This run uses the ASAP7 PDK with modified .lib files. The gates' delay, capacitance and power values were changed, so the results differ from those of the original ASAP7. The other PDK files (.lef, .gds, wire RC) are unchanged.

[config.mk]
export PLATFORM = asap7
export DESIGN_NAME = pipe_ts_os_gen
export DESIGN_NICKNAME = d
export VERILOG_FILES = /design/src/rtl/pipe_ts_os_gen.sv
export SDC_FILE = /design/constraint.sdc
export NUM_CORES = 1
export LEC_CHECK = 0
export BC_NLDM_LIB_FILES = /design/modified/asap7sc7p5t_AO_RVT_FF_nldm_211120.lib /design/modified/asap7sc7p5t_INVBUF_RVT_FF_nldm_220122.lib /design/modified/asap7sc7p5t_OA_RVT_FF_nldm_211120.lib /design/modified/asap7sc7p5t_SIMPLE_RVT_FF_nldm_211120.lib /design/modified/asap7sc7p5t_SEQ_RVT_FF_nldm_220123.lib
export BUFFER_PORTS_ARGS = -buffer_cell BUFx2_ASAP7_75t_R
export CAP_MARGIN = 40
export CORE_MARGIN = 1
export CORE_UTILIZATION = 62
export CORNER = BC
export DETAILED_ROUTE_END_ITERATION = 8
export PLACE_DENSITY = 0.87
export SYNTH_ARGS = -nofsm -noshare
export SYNTH_HDL_FRONTEND = slang
export SYNTH_SLANG_ARGS = --single-unit
[constraint.sdc]
# times in ps, capacitances in fF
create_clock -name clk_125mhz -period 380 [get_ports clk_125mhz]
set_clock_uncertainty 20 [all_clocks]
set_input_delay 19 -clock clk_125mhz [delete_from_list [all_inputs] [get_ports clk_125mhz]]
set_output_delay 19 -clock clk_125mhz [all_outputs]
set_load 2 [all_outputs]
[src/rtl/pipe_ts_os_gen.sv]
// rtl/pipe_ts_os_gen.sv - PIPE rx-side TS1/TS2 training-set generator with optional SKP insertion
module pipe_ts_os_gen #(
    parameter int DATA_BYTES   = 2,
    parameter int CNT_W        = 10,
    parameter int SKP_INTERVAL = 0
) (
    input  logic                    clk_125mhz,
    input  logic                    reset_n,
    input  logic                    start,
    input  logic                    stop,
    input  logic                    ts_type,
    input  logic [CNT_W-1:0]        os_count,
    input  logic [7:0]              link_num,
    input  logic                    link_pad,
    input  logic [7:0]              lane_num,
    input  logic                    lane_pad,
    input  logic [7:0]              n_fts,
    input  logic [7:0]              train_ctrl,
    output logic [8*DATA_BYTES-1:0] rxdata,
    output logic [DATA_BYTES-1:0]   rxdatak,
    output logic                    rxvalid,
    output logic                    rxidle,
    output logic                    busy,
    output logic                    done,
    output logic [CNT_W-1:0]        os_sent
);

    generate
        if (DATA_BYTES != 1 && DATA_BYTES != 2 && DATA_BYTES != 4) begin : g_bad_data_bytes
            $error("pipe_ts_os_gen: DATA_BYTES must be 1, 2 or 4");
        end
    endgenerate

    localparam int         TS_BEATS  = 16 / DATA_BYTES;
    localparam int         SKP_BEATS = 4 / DATA_BYTES;
    localparam logic [3:0] TS_LAST   = 4'(TS_BEATS - 1);
    localparam logic [3:0] SKP_LAST  = 4'(SKP_BEATS - 1);
    localparam logic [3:0] DB4       = 4'(DATA_BYTES);
    localparam int         SKP_W     = (SKP_INTERVAL > 1) ? $clog2(SKP_INTERVAL + 1) : 1;

    localparam logic [7:0] SYM_COM = 8'hBC;
    localparam logic [7:0] SYM_SKP = 8'h1C;
    localparam logic [7:0] SYM_PAD = 8'hF7;

    typedef enum logic [1:0] {ST_IDLE, ST_TS, ST_SKP} state_t;

    state_t            state;
    logic [3:0]        beat;
    logic [CNT_W-1:0]  cnt_lat;
    logic [SKP_W-1:0]  skp_cnt;
    logic              stop_pend;

    logic              lat_type, lat_link_pad, lat_lane_pad;
    logic [7:0]        lat_link, lat_lane, lat_nfts, lat_tc;

    logic              cur_type, cur_link_pad, cur_lane_pad;
    logic [7:0]        cur_link, cur_lane, cur_nfts, cur_tc;

    logic [15:0][7:0]  ts_sym;
    logic [15:0]       ts_ksym;
    logic [8*DATA_BYTES-1:0] beat_data;
    logic [DATA_BYTES-1:0]   beat_k;
    logic [3:0]        sym_idx;

    logic [CNT_W-1:0]  sent_inc;
    logic [SKP_W-1:0]  skp_cnt_inc;
    logic              burst_end, skp_hit, stop_now;

    // Fields come live on the first beat of a set and from the latch afterwards,
    // so a set is always built from one consistent snapshot.
    always_comb begin
        cur_type     = lat_type;
        cur_link_pad = lat_link_pad;
        cur_lane_pad = lat_lane_pad;
        cur_link     = lat_link;
        cur_lane     = lat_lane;
        cur_nfts     = lat_nfts;
        cur_tc       = lat_tc;
        if (beat == 4'd0) begin
            cur_type     = ts_type;
            cur_link_pad = link_pad;
            cur_lane_pad = lane_pad;
            cur_link     = link_num;
            cur_lane     = lane_num;
            cur_nfts     = n_fts;
            cur_tc       = train_ctrl;
        end
    end

    always_comb begin
        ts_sym     = '0;
        ts_ksym    = '0;
        ts_sym[0]  = SYM_COM;
        ts_ksym[0] = 1'b1;
        ts_sym[1]  = cur_link_pad ? SYM_PAD : cur_link;
        ts_ksym[1] = cur_link_pad;
        ts_sym[2]  = cur_lane_pad ? SYM_PAD : cur_lane;
        ts_ksym[2] = cur_lane_pad;
        ts_sym[3]  = cur_nfts;
        ts_sym[4]  = 8'h02;
        ts_sym[5]  = cur_tc;
        for (int s = 6; s < 16; s++) begin
            ts_sym[s] = cur_type ? 8'h45 : 8'h4A;
        end
    end

    always_comb begin
        beat_data = '0;
        beat_k    = '0;
        sym_idx   = '0;
        for (int i = 0; i < DATA_BYTES; i++) begin
            sym_idx = beat * DB4 + 4'(i);
            if (state == ST_SKP) begin
                beat_data[8*i +: 8] = (sym_idx == 4'd0) ? SYM_COM : SYM_SKP;
                beat_k[i]           = 1'b1;
            end else begin
                beat_data[8*i +: 8] = ts_sym[sym_idx];
                beat_k[i]           = ts_ksym[sym_idx];
            end
        end
    end

    assign sent_inc    = (&os_sent) ? os_sent : os_sent + 1'b1;
    assign skp_cnt_inc = skp_cnt + 1'b1;
    assign burst_end   = (cnt_lat != '0) && (sent_inc == cnt_lat);
    assign skp_hit     = (SKP_INTERVAL != 0) && (skp_cnt_inc == SKP_W'(SKP_INTERVAL));
    assign stop_now    = stop_pend | stop;

    always_ff @(posedge clk_125mhz or negedge reset_n) begin
        if (!reset_n) begin
            state        <= ST_IDLE;
            beat         <= '0;
            cnt_lat      <= '0;
            skp_cnt      <= '0;
            stop_pend    <= 1'b0;
            lat_type     <= 1'b0;
            lat_link_pad <= 1'b0;
            lat_lane_pad <= 1'b0;
            lat_link     <= '0;
            lat_lane     <= '0;
            lat_nfts     <= '0;
            lat_tc       <= '0;
            rxdata       <= '0;
            rxdatak      <= '0;
            rxvalid      <= 1'b0;
            rxidle       <= 1'b1;
            busy         <= 1'b0;
            done         <= 1'b0;
            os_sent      <= '0;
        end else begin
            // busy/done trail the state by one beat, matching the registered data.
            busy <= (state != ST_IDLE);
            done <= (state == ST_IDLE) && busy;
            case (state)
                ST_IDLE: begin
                    rxdata    <= '0;
                    rxdatak   <= '0;
                    rxvalid   <= 1'b0;
                    rxidle    <= 1'b1;
                    beat      <= '0;
                    stop_pend <= 1'b0;
                    if (start && !busy) begin
                        state     <= ST_TS;
                        cnt_lat   <= os_count;
                        os_sent   <= '0;
                        skp_cnt   <= '0;
                        stop_pend <= stop;
                    end
                end
                ST_TS: begin
                    rxdata    <= beat_data;
                    rxdatak   <= beat_k;
                    rxvalid   <= 1'b1;
                    rxidle    <= 1'b0;
                    stop_pend <= stop_now;
                    if (beat == 4'd0) begin
                        lat_type     <= cur_type;
                        lat_link_pad <= cur_link_pad;
                        lat_lane_pad <= cur_lane_pad;
                        lat_link     <= cur_link;
                        lat_lane     <= cur_lane;
                        lat_nfts     <= cur_nfts;
                        lat_tc       <= cur_tc;
                    end
                    if (beat == TS_LAST) begin
                        beat    <= '0;
                        os_sent <= sent_inc;
                        if (burst_end || stop_now) begin
                            state <= ST_IDLE;
                        end else if (skp_hit) begin
                            state   <= ST_SKP;
                            skp_cnt <= '0;
                        end else if (SKP_INTERVAL != 0) begin
                            skp_cnt <= skp_cnt_inc;
                        end
                    end else begin
                        beat <= beat + 4'd1;
                    end
                end
                ST_SKP: begin
                    rxdata    <= beat_data;
                    rxdatak   <= beat_k;
                    rxvalid   <= 1'b1;
                    rxidle    <= 1'b0;
                    stop_pend <= stop_now;
                    if (beat == SKP_LAST) begin
                        beat  <= '0;
                        state <= stop_now ? ST_IDLE : ST_TS;
                    end else begin
                        beat <= beat + 4'd1;
                    end
                end
                default: state <= ST_IDLE;
            endcase
        end
    end

endmodule

[asap7_excerpts/config.mk]
# Excerpt of asap7/config.mk
# A value set with ?= is a default, which the design's own settings replace.
export DONT_USE_CELLS          = *x1p*_ASAP7* *xp*_ASAP7*
export DONT_USE_CELLS          += SDF* ICG*
export PLACE_DENSITY ?= 0.60
export MIN_ROUTING_LAYER       ?= M2
export MIN_CLK_ROUTING_LAYER   ?= M4
export MAX_ROUTING_LAYER       ?= M7
[asap7_excerpts/tech.lef]
# Excerpt of asap7/lef/asap7_tech_1x_201209.lef
LAYER M2
  TYPE ROUTING ;
  DIRECTION HORIZONTAL ;
  WIDTH 0.018 ;
  PITCH 0.045 0.036 ;
END M2
LAYER M3
  TYPE ROUTING ;
  DIRECTION VERTICAL ;
  PITCH 0.036 ;
  WIDTH 0.018 ;
END M3
LAYER M4
  TYPE ROUTING ;
  DIRECTION HORIZONTAL ;
  PITCH 0.048 ;
  WIDTH 0.024 ;
END M4
LAYER M5
  TYPE ROUTING ;
  DIRECTION VERTICAL ;
  PITCH 0.048 ;
  WIDTH 0.024 ;
END M5
LAYER M6
  TYPE ROUTING ;
  DIRECTION HORIZONTAL ;
  PITCH 0.064 ;
  WIDTH 0.032 ;
END M6
LAYER M7
  TYPE ROUTING ;
  DIRECTION VERTICAL ;
  PITCH 0.064 ;
  WIDTH 0.032 ;
  TYPE ROUTING ;
  DIRECTION VERTICAL ;
END M7
# Excerpt of asap7/lef/asap7sc7p5t_28_R_1x_220121a.lef
SITE asap7sc7p5t
  CLASS CORE ;
  SIZE 0.054 BY 0.270 ;
END asap7sc7p5t
[asap7_excerpts/setRC.tcl]
# Excerpt of asap7/setRC.tcl
# kohm/um and fF/um, for estimates until the routed wires are extracted.
set_layer_rc -layer M2 -resistance 4.62311E-02 -capacitance 1.84542E-01
set_layer_rc -layer M3 -resistance 3.63251E-02 -capacitance 1.53955E-01
set_layer_rc -layer M4 -resistance 2.03083E-02 -capacitance 1.89434E-01
set_layer_rc -layer M5 -resistance 1.93005E-02 -capacitance 1.71593E-01
set_layer_rc -layer M6 -resistance 1.18619E-02 -capacitance 1.76146E-01
set_layer_rc -layer M7 -resistance 1.25311E-02 -capacitance 1.47030E-01
set_wire_rc -signal -resistance 3.23151E-02 -capacitance 1.73323E-01
set_wire_rc -clock -resistance 5.13971E-02 -capacitance 1.44549E-01
[asap7_excerpts/modified/cells.lib]
/* modified .lib (not the original values) */
/* Excerpt of the modified library that the flow read. It holds, for a selection of cell families,
   the type with the most instances after synthesis. Some cells of the worst setup path after
   synthesis are included. Some of that path's arcs have their delay table, with only the index
   points near the path's slews and loads. Of an arc's conditions, only those that set its delay on
   the path are kept. The other tables are samples, cut to their first index points. All files have
   the units and conditions of the first. Everything else is left out. */
/* /design/modified/asap7sc7p5t_AO_RVT_FF_nldm_211120.lib (modified) */
library (asap7sc7p5t_AO_RVT_FF_nldm_211120) {
  delay_model : table_lookup;
  capacitive_load_unit (1,ff);
  leakage_power_unit : "1pW";
  time_unit : "1ps";
  voltage_unit : "1V";
  input_threshold_pct_fall : 50;
  input_threshold_pct_rise : 50;
  nom_voltage : 0.77;
  output_threshold_pct_fall : 50;
  output_threshold_pct_rise : 50;
  slew_lower_threshold_pct_fall : 10;
  slew_lower_threshold_pct_rise : 10;
  slew_upper_threshold_pct_fall : 90;
  slew_upper_threshold_pct_rise : 90;
  lu_table_template (delay_template_7x7_x1) {
    variable_1 : input_net_transition;
    variable_2 : total_output_net_capacitance;
  }
  power_lut_template (power_template_7x7_x1) {
    variable_1 : input_transition_time;
    variable_2 : total_output_net_capacitance;
  }
  cell (AO21x1_ASAP7_75t_R) {
    area : 0.08748;
    leakage_power () {
      value : 203.397;
    }
    pin (Y) {
      direction : output;
      function : "(A1 * A2) + (B)";
      internal_power () {
        related_pin : "B";
        when : "(!A1 * !A2)";
        rise_power (power_template_7x7_x1) {
          index_1 ("5, 10");
          index_2 ("0.72, 1.44, 2.88");
          values ( \
            "0.155704, 0.163029, 0.169381", \
            "0.148228, 0.154255, 0.16083" \
          );
        }
      }
    }
    pin (A1) {
      direction : input;
      capacitance : 0.483606;
      rise_capacitance : 0.483606;
      fall_capacitance : 0.477046;
    }
    pin (A2) {
      direction : input;
      capacitance : 0.494655;
      rise_capacitance : 0.494655;
      fall_capacitance : 0.494521;
    }
    pin (B) {
      direction : input;
      capacitance : 0.494881;
      rise_capacitance : 0.488918;
      fall_capacitance : 0.494881;
    }
  }
  cell (AOI21x1_ASAP7_75t_R) {
    area : 0.11664;
    pin (Y) {
      direction : output;
      function : "(!A1 * !B) + (!A2 * !B)";
      timing () {
        related_pin : "B";
        timing_sense : negative_unate;
        timing_type : combinational;
        when : "(A1 * !A2)";
        cell_rise (delay_template_7x7_x1) {
          index_1 ("5, 10, 20, 40");
          index_2 ("0.36, 0.72");
          values ( \
            "6.64806, 7.64999", \
            "8.13053, 9.13504", \
            "10.2181, 11.5587", \
            "13.0718, 14.7991" \
          );
        }
      }
    }
    pin (A1) {
      direction : input;
      capacitance : 0.967036;
      rise_capacitance : 0.954158;
      fall_capacitance : 0.967036;
    }
    pin (A2) {
      direction : input;
      capacitance : 0.850021;
      rise_capacitance : 0.849295;
      fall_capacitance : 0.850021;
    }
    pin (B) {
      direction : input;
      capacitance : 0.968464;
      rise_capacitance : 0.968464;
      fall_capacitance : 0.966521;
    }
  }
}
/* /design/modified/asap7sc7p5t_INVBUF_RVT_FF_nldm_220122.lib (modified) */
library (asap7sc7p5t_INVBUF_RVT_FF_nldm_211120) {
  lu_table_template (delay_template_7x7_x1) {
    variable_1 : input_net_transition;
    variable_2 : total_output_net_capacitance;
  }
  cell (BUFx2_ASAP7_75t_R) {
    area : 0.0729;
    leakage_power () {
      value : 182.655;
    }
    pin (Y) {
      direction : output;
      function : "A";
    }
    pin (A) {
      direction : input;
      capacitance : 0.69245;
      rise_capacitance : 0.69245;
      fall_capacitance : 0.692047;
    }
  }
  cell (BUFx3_ASAP7_75t_R) {
    area : 0.08748;
    pin (Y) {
      direction : output;
      function : "A";
      timing () {
        related_pin : "A";
        timing_sense : positive_unate;
        timing_type : combinational;
        cell_fall (delay_template_7x7_x1) {
          index_1 ("10, 20");
          index_2 ("2.88, 5.76, 11.52");
          values ( \
            "11.7046, 13.7639, 17.4116", \
            "14.0458, 16.109, 19.7664" \
          );
        }
      }
    }
    pin (A) {
      direction : input;
      capacitance : 0.832216;
      rise_capacitance : 0.832039;
      fall_capacitance : 0.832216;
    }
  }
  cell (INVx1_ASAP7_75t_R) {
    area : 0.04374;
    leakage_power () {
      value : 43.7057;
    }
    pin (Y) {
      direction : output;
      function : "!A";
      timing () {
        related_pin : "A";
        timing_sense : negative_unate;
        timing_type : combinational;
        cell_rise (delay_template_7x7_x1) {
          index_1 ("5, 10, 20");
          index_2 ("0.72, 1.44");
          values ( \
            "4.7877, 6.60815", \
            "6.15016, 8.15834", \
            "8.0783, 10.7458" \
          );
        }
      }
    }
    pin (A) {
      direction : input;
      capacitance : 0.540136;
      rise_capacitance : 0.540106;
      fall_capacitance : 0.540136;
    }
  }
}
/* /design/modified/asap7sc7p5t_OA_RVT_FF_nldm_211120.lib (modified) */
library (asap7sc7p5t_OA_RVT_FF_nldm_211120) {
  lu_table_template (delay_template_7x7_x1) {
    variable_1 : input_net_transition;
    variable_2 : total_output_net_capacitance;
  }
  cell (OA21x2_ASAP7_75t_R) {
    area : 0.10206;
    leakage_power () {
      value : 250.993;
    }
    pin (Y) {
      direction : output;
      function : "(A1 * B) + (A2 * B)";
      timing () {
        related_pin : "A2";
        timing_sense : positive_unate;
        timing_type : combinational;
        cell_rise (delay_template_7x7_x1) {
          index_1 ("5, 10");
          index_2 ("1.44, 2.88");
          values ( \
            "9.43287, 11.0073", \
            "10.2874, 11.8616" \
          );
        }
      }
    }
    pin (A1) {
      direction : input;
      capacitance : 0.704927;
      rise_capacitance : 0.695537;
      fall_capacitance : 0.704927;
    }
    pin (A2) {
      direction : input;
      capacitance : 0.739279;
      rise_capacitance : 0.739279;
      fall_capacitance : 0.7392;
    }
    pin (B) {
      direction : input;
      capacitance : 0.725406;
      rise_capacitance : 0.725406;
      fall_capacitance : 0.717347;
    }
  }
}
/* /design/modified/asap7sc7p5t_SIMPLE_RVT_FF_nldm_211120.lib (modified) */
library (asap7sc7p5t_SIMPLE_RVT_FF_nldm_250407) {
  lu_table_template (delay_template_7x7) {
    variable_1 : input_net_transition;
    variable_2 : total_output_net_capacitance;
  }
  power_lut_template (power_template_7x7) {
    variable_1 : input_transition_time;
    variable_2 : total_output_net_capacitance;
  }
  cell (AND2x2_ASAP7_75t_R) {
    area : 0.08748;
    cell_leakage_power : 242.182;
    leakage_power () {
      value : 242.182;
    }
    pin (Y) {
      direction : output;
      function : "(A * B)";
      timing () {
        related_pin : "A";
        timing_sense : positive_unate;
        timing_type : combinational;
        cell_rise (delay_template_7x7) {
          index_1 ("5, 10, 20");
          index_2 ("1.44, 2.88");
          values ( \
            "9.82207, 11.5039", \
            "10.4777, 12.1579", \
            "11.6477, 13.3368" \
          );
        }
      }
    }
    pin (A) {
      direction : input;
      capacitance : 0.559872;
      rise_capacitance : 0.559872;
      fall_capacitance : 0.548694;
    }
    pin (B) {
      direction : input;
      capacitance : 0.571241;
      rise_capacitance : 0.570378;
      fall_capacitance : 0.571241;
    }
  }
  cell (NAND2x1_ASAP7_75t_R) {
    area : 0.08748;
    cell_leakage_power : 124.869;
    leakage_power () {
      value : 124.869;
    }
    pin (Y) {
      direction : output;
      function : "(!A) + (!B)";
      timing () {
        related_pin : "A";
        timing_sense : negative_unate;
        timing_type : combinational;
        cell_rise (delay_template_7x7) {
          index_1 ("5, 10, 20");
          index_2 ("0.72, 1.44");
          values ( \
            "7.28964, 9.17177", \
            "8.83034, 10.7237", \
            "11.5566, 13.8094" \
          );
        }
      }
    }
    pin (A) {
      direction : input;
      capacitance : 1.13293;
      rise_capacitance : 1.13293;
      fall_capacitance : 1.09758;
    }
    pin (B) {
      direction : input;
      capacitance : 1.13458;
      rise_capacitance : 1.13289;
      fall_capacitance : 1.13458;
    }
  }
  cell (NOR2x1_ASAP7_75t_R) {
    area : 0.08748;
    cell_leakage_power : 59.6348;
    leakage_power () {
      value : 59.6348;
    }
    pin (Y) {
      direction : output;
      function : "(!A * !B)";
      timing () {
        related_pin : "A";
        timing_sense : negative_unate;
        timing_type : combinational;
        cell_rise (delay_template_7x7) {
          index_1 ("5, 10");
          index_2 ("0.72, 1.44, 2.88");
          values ( \
            "5.56019, 7.10824, 10.136", \
            "6.55892, 8.15638, 11.1993" \
          );
        }
      }
      internal_power () {
        related_pin : "B";
        rise_power (power_template_7x7) {
          index_1 ("5, 10");
          index_2 ("0.72, 1.44");
          values ( \
            "0.611916, 0.626057", \
            "0.596193, 0.607921" \
          );
        }
      }
    }
    pin (A) {
      direction : input;
      capacitance : 0.936918;
      rise_capacitance : 0.905365;
      fall_capacitance : 0.936918;
    }
    pin (B) {
      direction : input;
      capacitance : 0.949603;
      rise_capacitance : 0.949603;
      fall_capacitance : 0.947918;
    }
  }
  cell (OR3x1_ASAP7_75t_R) {
    area : 0.08748;
    cell_leakage_power : 173.28;
    leakage_power () {
      value : 173.28;
    }
    pin (Y) {
      direction : output;
      function : "(A) + (B) + (C)";
    }
    pin (A) {
      direction : input;
      capacitance : 0.588326;
      rise_capacitance : 0.588326;
      fall_capacitance : 0.58722;
    }
    pin (B) {
      direction : input;
      capacitance : 0.551868;
      rise_capacitance : 0.541314;
      fall_capacitance : 0.551868;
    }
    pin (C) {
      direction : input;
      capacitance : 0.581641;
      rise_capacitance : 0.569847;
      fall_capacitance : 0.581641;
    }
  }
  cell (OR3x2_ASAP7_75t_R) {
    area : 0.10206;
    pin (Y) {
      direction : output;
      function : "(A) + (B) + (C)";
      timing () {
        related_pin : "C";
        timing_sense : positive_unate;
        timing_type : combinational;
        cell_fall (delay_template_7x7) {
          index_1 ("10, 20, 40");
          index_2 ("2.88, 5.76");
          values ( \
            "27.3949, 31.968", \
            "29.0395, 33.6193", \
            "31.966, 36.611" \
          );
        }
      }
    }
    pin (A) {
      direction : input;
      capacitance : 0.589114;
      rise_capacitance : 0.589114;
      fall_capacitance : 0.588182;
    }
    pin (B) {
      direction : input;
      capacitance : 0.551821;
      rise_capacitance : 0.541163;
      fall_capacitance : 0.551821;
    }
    pin (C) {
      direction : input;
      capacitance : 0.579067;
      rise_capacitance : 0.567331;
      fall_capacitance : 0.579067;
    }
  }
  cell (TIEHIx1_ASAP7_75t_R) {
    area : 0.04374;
    cell_leakage_power : 1.3924;
    leakage_power () {
      value : 1.3924;
    }
    pin (H) {
      direction : output;
      function : "1";
    }
  }
  cell (XNOR2x2_ASAP7_75t_R) {
    area : 0.16038;
    cell_leakage_power : 253.159;
    leakage_power () {
      value : 253.159;
    }
    pin (Y) {
      direction : output;
      function : "(A * B) + (!A * !B)";
      timing () {
        related_pin : "A";
        timing_sense : non_unate;
        timing_type : combinational;
        cell_rise (delay_template_7x7) {
          index_1 ("5, 10");
          index_2 ("1.44, 2.88, 5.76");
          values ( \
            "17.0029, 18.8622, 22.2003", \
            "17.9504, 19.8141, 23.1488" \
          );
        }
      }
    }
    pin (A) {
      direction : input;
      capacitance : 1.12553;
      rise_capacitance : 1.11886;
      fall_capacitance : 1.12553;
    }
    pin (B) {
      direction : input;
      capacitance : 1.05491;
      rise_capacitance : 1.05491;
      fall_capacitance : 0.954946;
    }
  }
}
/* /design/modified/asap7sc7p5t_SEQ_RVT_FF_nldm_220123.lib (modified) */
library (asap7sc7p5t_SEQ_RVT_FF_nldm_220123) {
  lu_table_template (delay_template_7x7) {
    variable_1 : input_net_transition;
    variable_2 : total_output_net_capacitance;
  }
  power_lut_template (passive_power_template_7x1) {
    variable_1 : input_transition_time;
  }
  cell (DFFASRHQNx1_ASAP7_75t_R) {
    area : 0.37908;
    leakage_power () {
      value : 385.155;
    }
    pin (QN) {
      direction : output;
      function : "IQN";
      timing () {
        related_pin : "CLK";
        timing_sense : non_unate;
        timing_type : rising_edge;
        cell_fall (delay_template_7x7) {
          index_1 ("5, 10, 20");
          index_2 ("1.44, 2.88, 5.76");
          values ( \
            "29.9261, 34.5999, 41.7285", \
            "31.0636, 35.7379, 42.8644", \
            "33.1327, 37.8133, 44.9402" \
          );
        }
      }
    }
    pin (CLK) {
      direction : input;
      capacitance : 0.568562;
      rise_capacitance : 0.568562;
      fall_capacitance : 0.568343;
      internal_power () {
        when : "(!D * !RESETN * !SETN * !QN)";
        rise_power (passive_power_template_7x1) {
          index_1 ("5, 10");
          values ( \
            "0.424815, 0.418668" \
          );
        }
      }
    }
    pin (D) {
      direction : input;
      capacitance : 0.704475;
      rise_capacitance : 0.704475;
      fall_capacitance : 0.701177;
    }
    pin (RESETN) {
      direction : input;
      capacitance : 0.907287;
      rise_capacitance : 0.907287;
      fall_capacitance : 0.904342;
    }
    pin (SETN) {
      direction : input;
      capacitance : 1.31584;
      rise_capacitance : 1.31318;
      fall_capacitance : 1.31584;
    }
    ff (IQN,IQNN) {
      clear : "!SETN";
      clocked_on : "CLK";
      next_state : "!D";
      preset : "!RESETN";
    }
  }
}
The following results are with the modified .lib, not the original.
**The excerpt's cells in the synthesized netlist**

Instances and area:

| cell | number | area of all instances (um2) |
|---|---|---|
| DFFASRHQNx1 | 82 | 31.085 |
| AO21x1 | 75 | 6.561 |
| INVx1 | 61 | 2.668 |
| NOR2x1 | 43 | 3.762 |
| OA21x2 | 28 | 2.858 |
| AND2x2 | 23 | 2.012 |
| BUFx2 | 23 | 1.677 |
| NAND2x1 | 17 | 1.487 |
| OR3x1 | 15 | 1.312 |
| XNOR2x2 | 8 | 1.283 |
| AOI21x1 | 6 | 0.700 |
| BUFx3 | 2 | 0.175 |
| OR3x2 | 1 | 0.102 |
| TIEHIx1 | 1 | 0.044 |
| types not in the excerpt (17) | 73 | 8.413 |
| all cells | 458 | 64.137 |

**Worst setup path after synthesis, arc by arc**

OpenSTA, ideal clock, no wires.

- Path kind: register -> register
- Launch clock arrival: 0.0 ps

Arcs:

| cell | timing arc | edge in and out | input slew (ps) | load capacitance (fF) | cell delay (ps) | arrival at the output (ps) |
|---|---|---|---|---|---|---|
| DFFASRHQNx1 | CLK->QN | rise->fall | 0.0 | 5.02 | 38.8 | 38.8 |
| OR5x1 | E->Y | fall->fall | 27.3 | 0.83 | 34.1 | 72.9 |
| BUFx3 | A->Y | fall->fall | 11.7 | 7.59 | 15.3 | 88.2 |
| OR3x2 | C->Y | fall->fall | 12.0 | 3.11 | 28.1 | 116.3 |
| AO32x1 | B2->Y | fall->fall | 14.3 | 0.97 | 24.8 | 141.1 |
| AOI21x1 | B->Y | fall->rise | 10.0 | 0.42 | 8.3 | 149.4 |
| AO221x1 | B2->Y | rise->rise | 9.3 | 0.74 | 17.8 | 167.2 |
| OA21x2 | A2->Y | rise->rise | 10.0 | 0.70 | 9.5 | 176.6 |

- Arrival: 176.6 ps
- Data required time: 349.3 ps
- Slack: 172.7 ps

The following results are with the modified .lib, not the original.
==> results summary <==
The headroom to the max-slew limit came out at 62.2%. Entering global routing, the biggest net connects 57 pins. The final number of setup-violating endpoints came out at 0. For this design the ratio of total power to cell area is around 25000 nW/um^2. In this run the critical register-to-register path is launched from beat[0]. Dividing the detail-routed via count by the number of cells gives 7.09. Setup repair after global routing left no endpoint under its margin. Counting distinct cell types in the post-synthesis netlist gives 31.

Detailed placement finished with a half-perimeter wire length of 904 um. For this run, the post-layout net count is 835. The clock-pin slew of the registers on the worst-case setup and hold paths came out at 25 ps.

The kind of capture point of the worst setup path is a flop. The final route contains 6131 vias. The worst hold path was traced through 5 stages.

The fraction of final layout cells sized beyond drive strength 1 came out at 45.1%. The worst register-to-register path ends at lat_tc[6]. The standard-cell row count is 37. The net switching power came out at just under 0.8 mW.

The cell count of the worst reg-to-reg path is 7. The highest achievable clock rate came out at approximately 3.7 GHz. The post-detailed-route DRC marker count is 0. The sum of internal, switching and leakage power is 2.28 mW. The clock root buffer is BUFx2_ASAP7_75t_R. The final core area utilization came out at 88.7%.

The clock insertion delay at the later pin of the skew report is 39 ps. The count of maximum capacitance violations is 0. The switching share of power is 34.4%. The final-report max-slew violation count came out at 0. The hold violation count in the final report came to 0.

For the worst setup path, the data required time is just under 400 ps. The number of cells upsized or downsized after cts is 0. The worst setup path is launched from a flop. Of all nets on the critical path, the largest fanout is 56. The count of inserted antenna diode cells is 0. For this run, the number of Yosys warnings is 1. In this run, the clock network consumes 11.6% of the power. From synthesis to final layout, the design area changed by 39.4%.

The sequential-to-total area share from yosys stat is 48.5%. The remaining global-route overflow is 0. The setup TNS came out at 0 ps.

The die covers 148 sq um. The number of clock sinks seen by CTS is 82. Cell internal power was estimated by the tool at 1.49 mW.

The number of DRC markers in iteration 0 came out at 193. The wire length of the first global-routing pass is around 2500 um. The wire length per cell is between 2 and 2.5 um.

Synthesis inferred 82 register bits. The H-tree was split into 3 levels. Combinational cells account for 53.6% of the total power. The sequential group share of total power is between 30% and 40%.

Global routing consumed, over all layers together, 13.2% of the routing resources. The shortest clock period the worst path allows after layout is 270 ps. The terminating pin of the worst hold path is lat_lane[1]. The critical path in this run is classified as flop to flop. The antenna violation net count after detailed routing came out at 0.

The library cell used most frequently in the layout, excluding fill and tap cells, is BUFx2_ASAP7_75t_R. The count of buffers added by post-CTS timing repair for setup came out at 0. The quantity of I/O buffers inserted on ports came out at 80. The combined area of all synthesized cells came out at 64.1 sq um. The top-level I/O count came out at between 80 and 90. The transition time at the pin with the least slew margin is roughly 120 ps. The initial utilization of the core area, before any placement, comes to 63.6%. The routed wire length came out at 1890 um. In the layout the commonest cells are 265 x BUFx2_ASAP7_75t_R, 82 x DFFASRHQNx1_ASAP7_75t_R, 82 x TIEHIx1_ASAP7_75t_R. The number of global-route vias before repair is around 5300. The average cell area after synthesis is between 0.1 and 0.15 sq um.

The pre-antenna-repair detailed-routing pass consisted of 4 iterations. The global placement routability congestion is 0.598. The leakage power came out at 90.7 nW. No sink is reached through more buffers than the 2 on the longest clock path. The path class of the tightest hold or removal check is primary input to flop.

The core outline area is 101 sq um. The number of clock buffers added by TritonCTS is 9. In this run the most critical hold path is launched from lane_num[1].

The die height is 12.2 um. TritonCTS built the clock tree. The width of the chip came out at 12.2 um. The worst IR drop on VDD came out at 9.56 mV. The synthesized instance count came out at about 460. The minimum setup slack among reg-to-reg paths is 110 ps. The flow ran to the end, and the final reports show no timing, DRC or antenna violations. The final clock period utilization by the worst path came out at 71.1%.

The arrival time reported for the critical path endpoint is 287 ps.
## power groups by stage
stage	Sequential [mW]	Combinational (mW)	Clock, mW
6_report	0.792	1.22	0.264
4_1_cts	0.780	1.14	0.259
2_1_floorplan	0.744	0.850	0
3_3_place_gp	0.790	0.922	0
3_5_place_dp	0.793	0.937	0
5_1_grt	0.799	1.25	0.271
## worst max-delay path, cell delays in order, from the launching register on
cell and delay (ps):
DFFASRHQNx1_ASAP7_75t_R 71, INVx1_ASAP7_75t_R 30, OR3x1_ASAP7_75t_R 32, NOR2x1_ASAP7_75t_R 8, BUFx3_ASAP7_75t_R 27, NOR2x1_ASAP7_75t_R 17, AO21x1_ASAP7_75t_R 20, BUFx2_ASAP7_75t_R 11
## cell usage after synthesis (all sizes together)
| cell type | instances | share of area [%] |
|---|---|---|
| OAI21 | 11 | 2.0 |
| AOI21 | 6 | 1.1 |
| DFFASRHQN | 82 | 48 |
| AO221 | 5 | 1.1 |
| AO32 | 3 | 0.55 |
| NAND2 | 17 | 2.3 |
| XOR2 | 1 | 0.25 |
| AND2 | 23 | 3.1 |
| OA21 | 28 | 4.5 |
| AO21 | 75 | 10 |
| OR4 | 6 | 0.95 |
| AO22 | 1 | 0.20 |
| BUF | 25 | 2.9 |
| AOI211 | 1 | 0.27 |
| OR3 | 16 | 2.2 |
| INV | 61 | 4.2 |
| AOI221 | 2 | 0.64 |
| AND4 | 4 | 0.64 |
| TIEHI | 1 | 0.068 |
| AOI22 | 2 | 0.45 |
| NAND3 | 2 | 0.50 |
| NOR3 | 1 | 0.25 |
| NOR2 | 43 | 5.9 |
| OAI22 | 1 | 0.23 |
| OA211 | 10 | 1.8 |
| XNOR2 | 8 | 2.0 |
| OR2 | 11 | 1.5 |
| AND3 | 10 | 1.4 |
| OR5 | 2 | 0.36 |
## how the worst max path moves through the flow
stage	start	end	slack (ps)	depth (start not counted)
global placement	beat[1]	os_sent[1]	147	5
detailed placement	beat[1]	os_sent[1]	144	5
finish	beat[0]	lat_tc[6]	110	7
floorplan	os_sent[0]	state[0]	173	7
global route	beat[0]	lat_tc[6]	112	7
CTS	beat[0]	lat_link[7]	137	6
## state kept, by name, summed over array words and instances (netlist names), 2 cells and up
register	count
lat_lane	8
cnt_lat	10
lat_link	8
beat	4
rxdatak	2
lat_tc	8
lat_nfts	8
os_sent	10
rxdata	16
## area by class of cell
cell class / instances / area (sq um)
inverter: 61 / 2.67
clock buffer: 12 / 1.36
sequential: 82 / 31.1
fill: 305 / 11.4
tie: 82 / 3.59
multi-input combinational: 289 / 28.5
tap: 74 / 2.16
clock inverter: 4 / 0.525
timing repair buffer: 261 / 19.6
## layer usage
layer  wire (um)  vias up  GRT usage, %  part of all wire, %
M1             -     2099             -                    -
M2           495     3131          28.3                   26
M3           986      775          29.2                   52
M4           314      123          2.81                   17
M5            91        3          3.98                  4.8
M6             2        0             0                 0.11
M7             0        -             0                    0
## cell families after synthesis
group / share of synthesized area, %
AOI/OAI and AO/OA: 23.1
and+or+nand+nor: 19.1
buffers and inverters: 7.05
DFF: 48.5
xor gates and xnor gates: 2.25
other: 0.0682
## repair_timing
item / 4_1_cts / 5_1_grt
endpoints found under the hold margin: 116 / 39
hold buffers: 140 / 36
endpoints found under the setup margin: 0 / 0
## per-stage QoR
stage               hold slack (ps)  std cells  instance area [sq um]  worst slack, ps
global route                  0.886        865                   89.4              112
floorplan                     -20.1        539                   67.7              173
detailed placement             9.73        673                   74.7              144
CTS                           -18.0        829                   86.8              137
finish                         1.49        865                   89.4              110
global placement               9.74        671                   74.1              147
(Power assumes the default switching activity.)
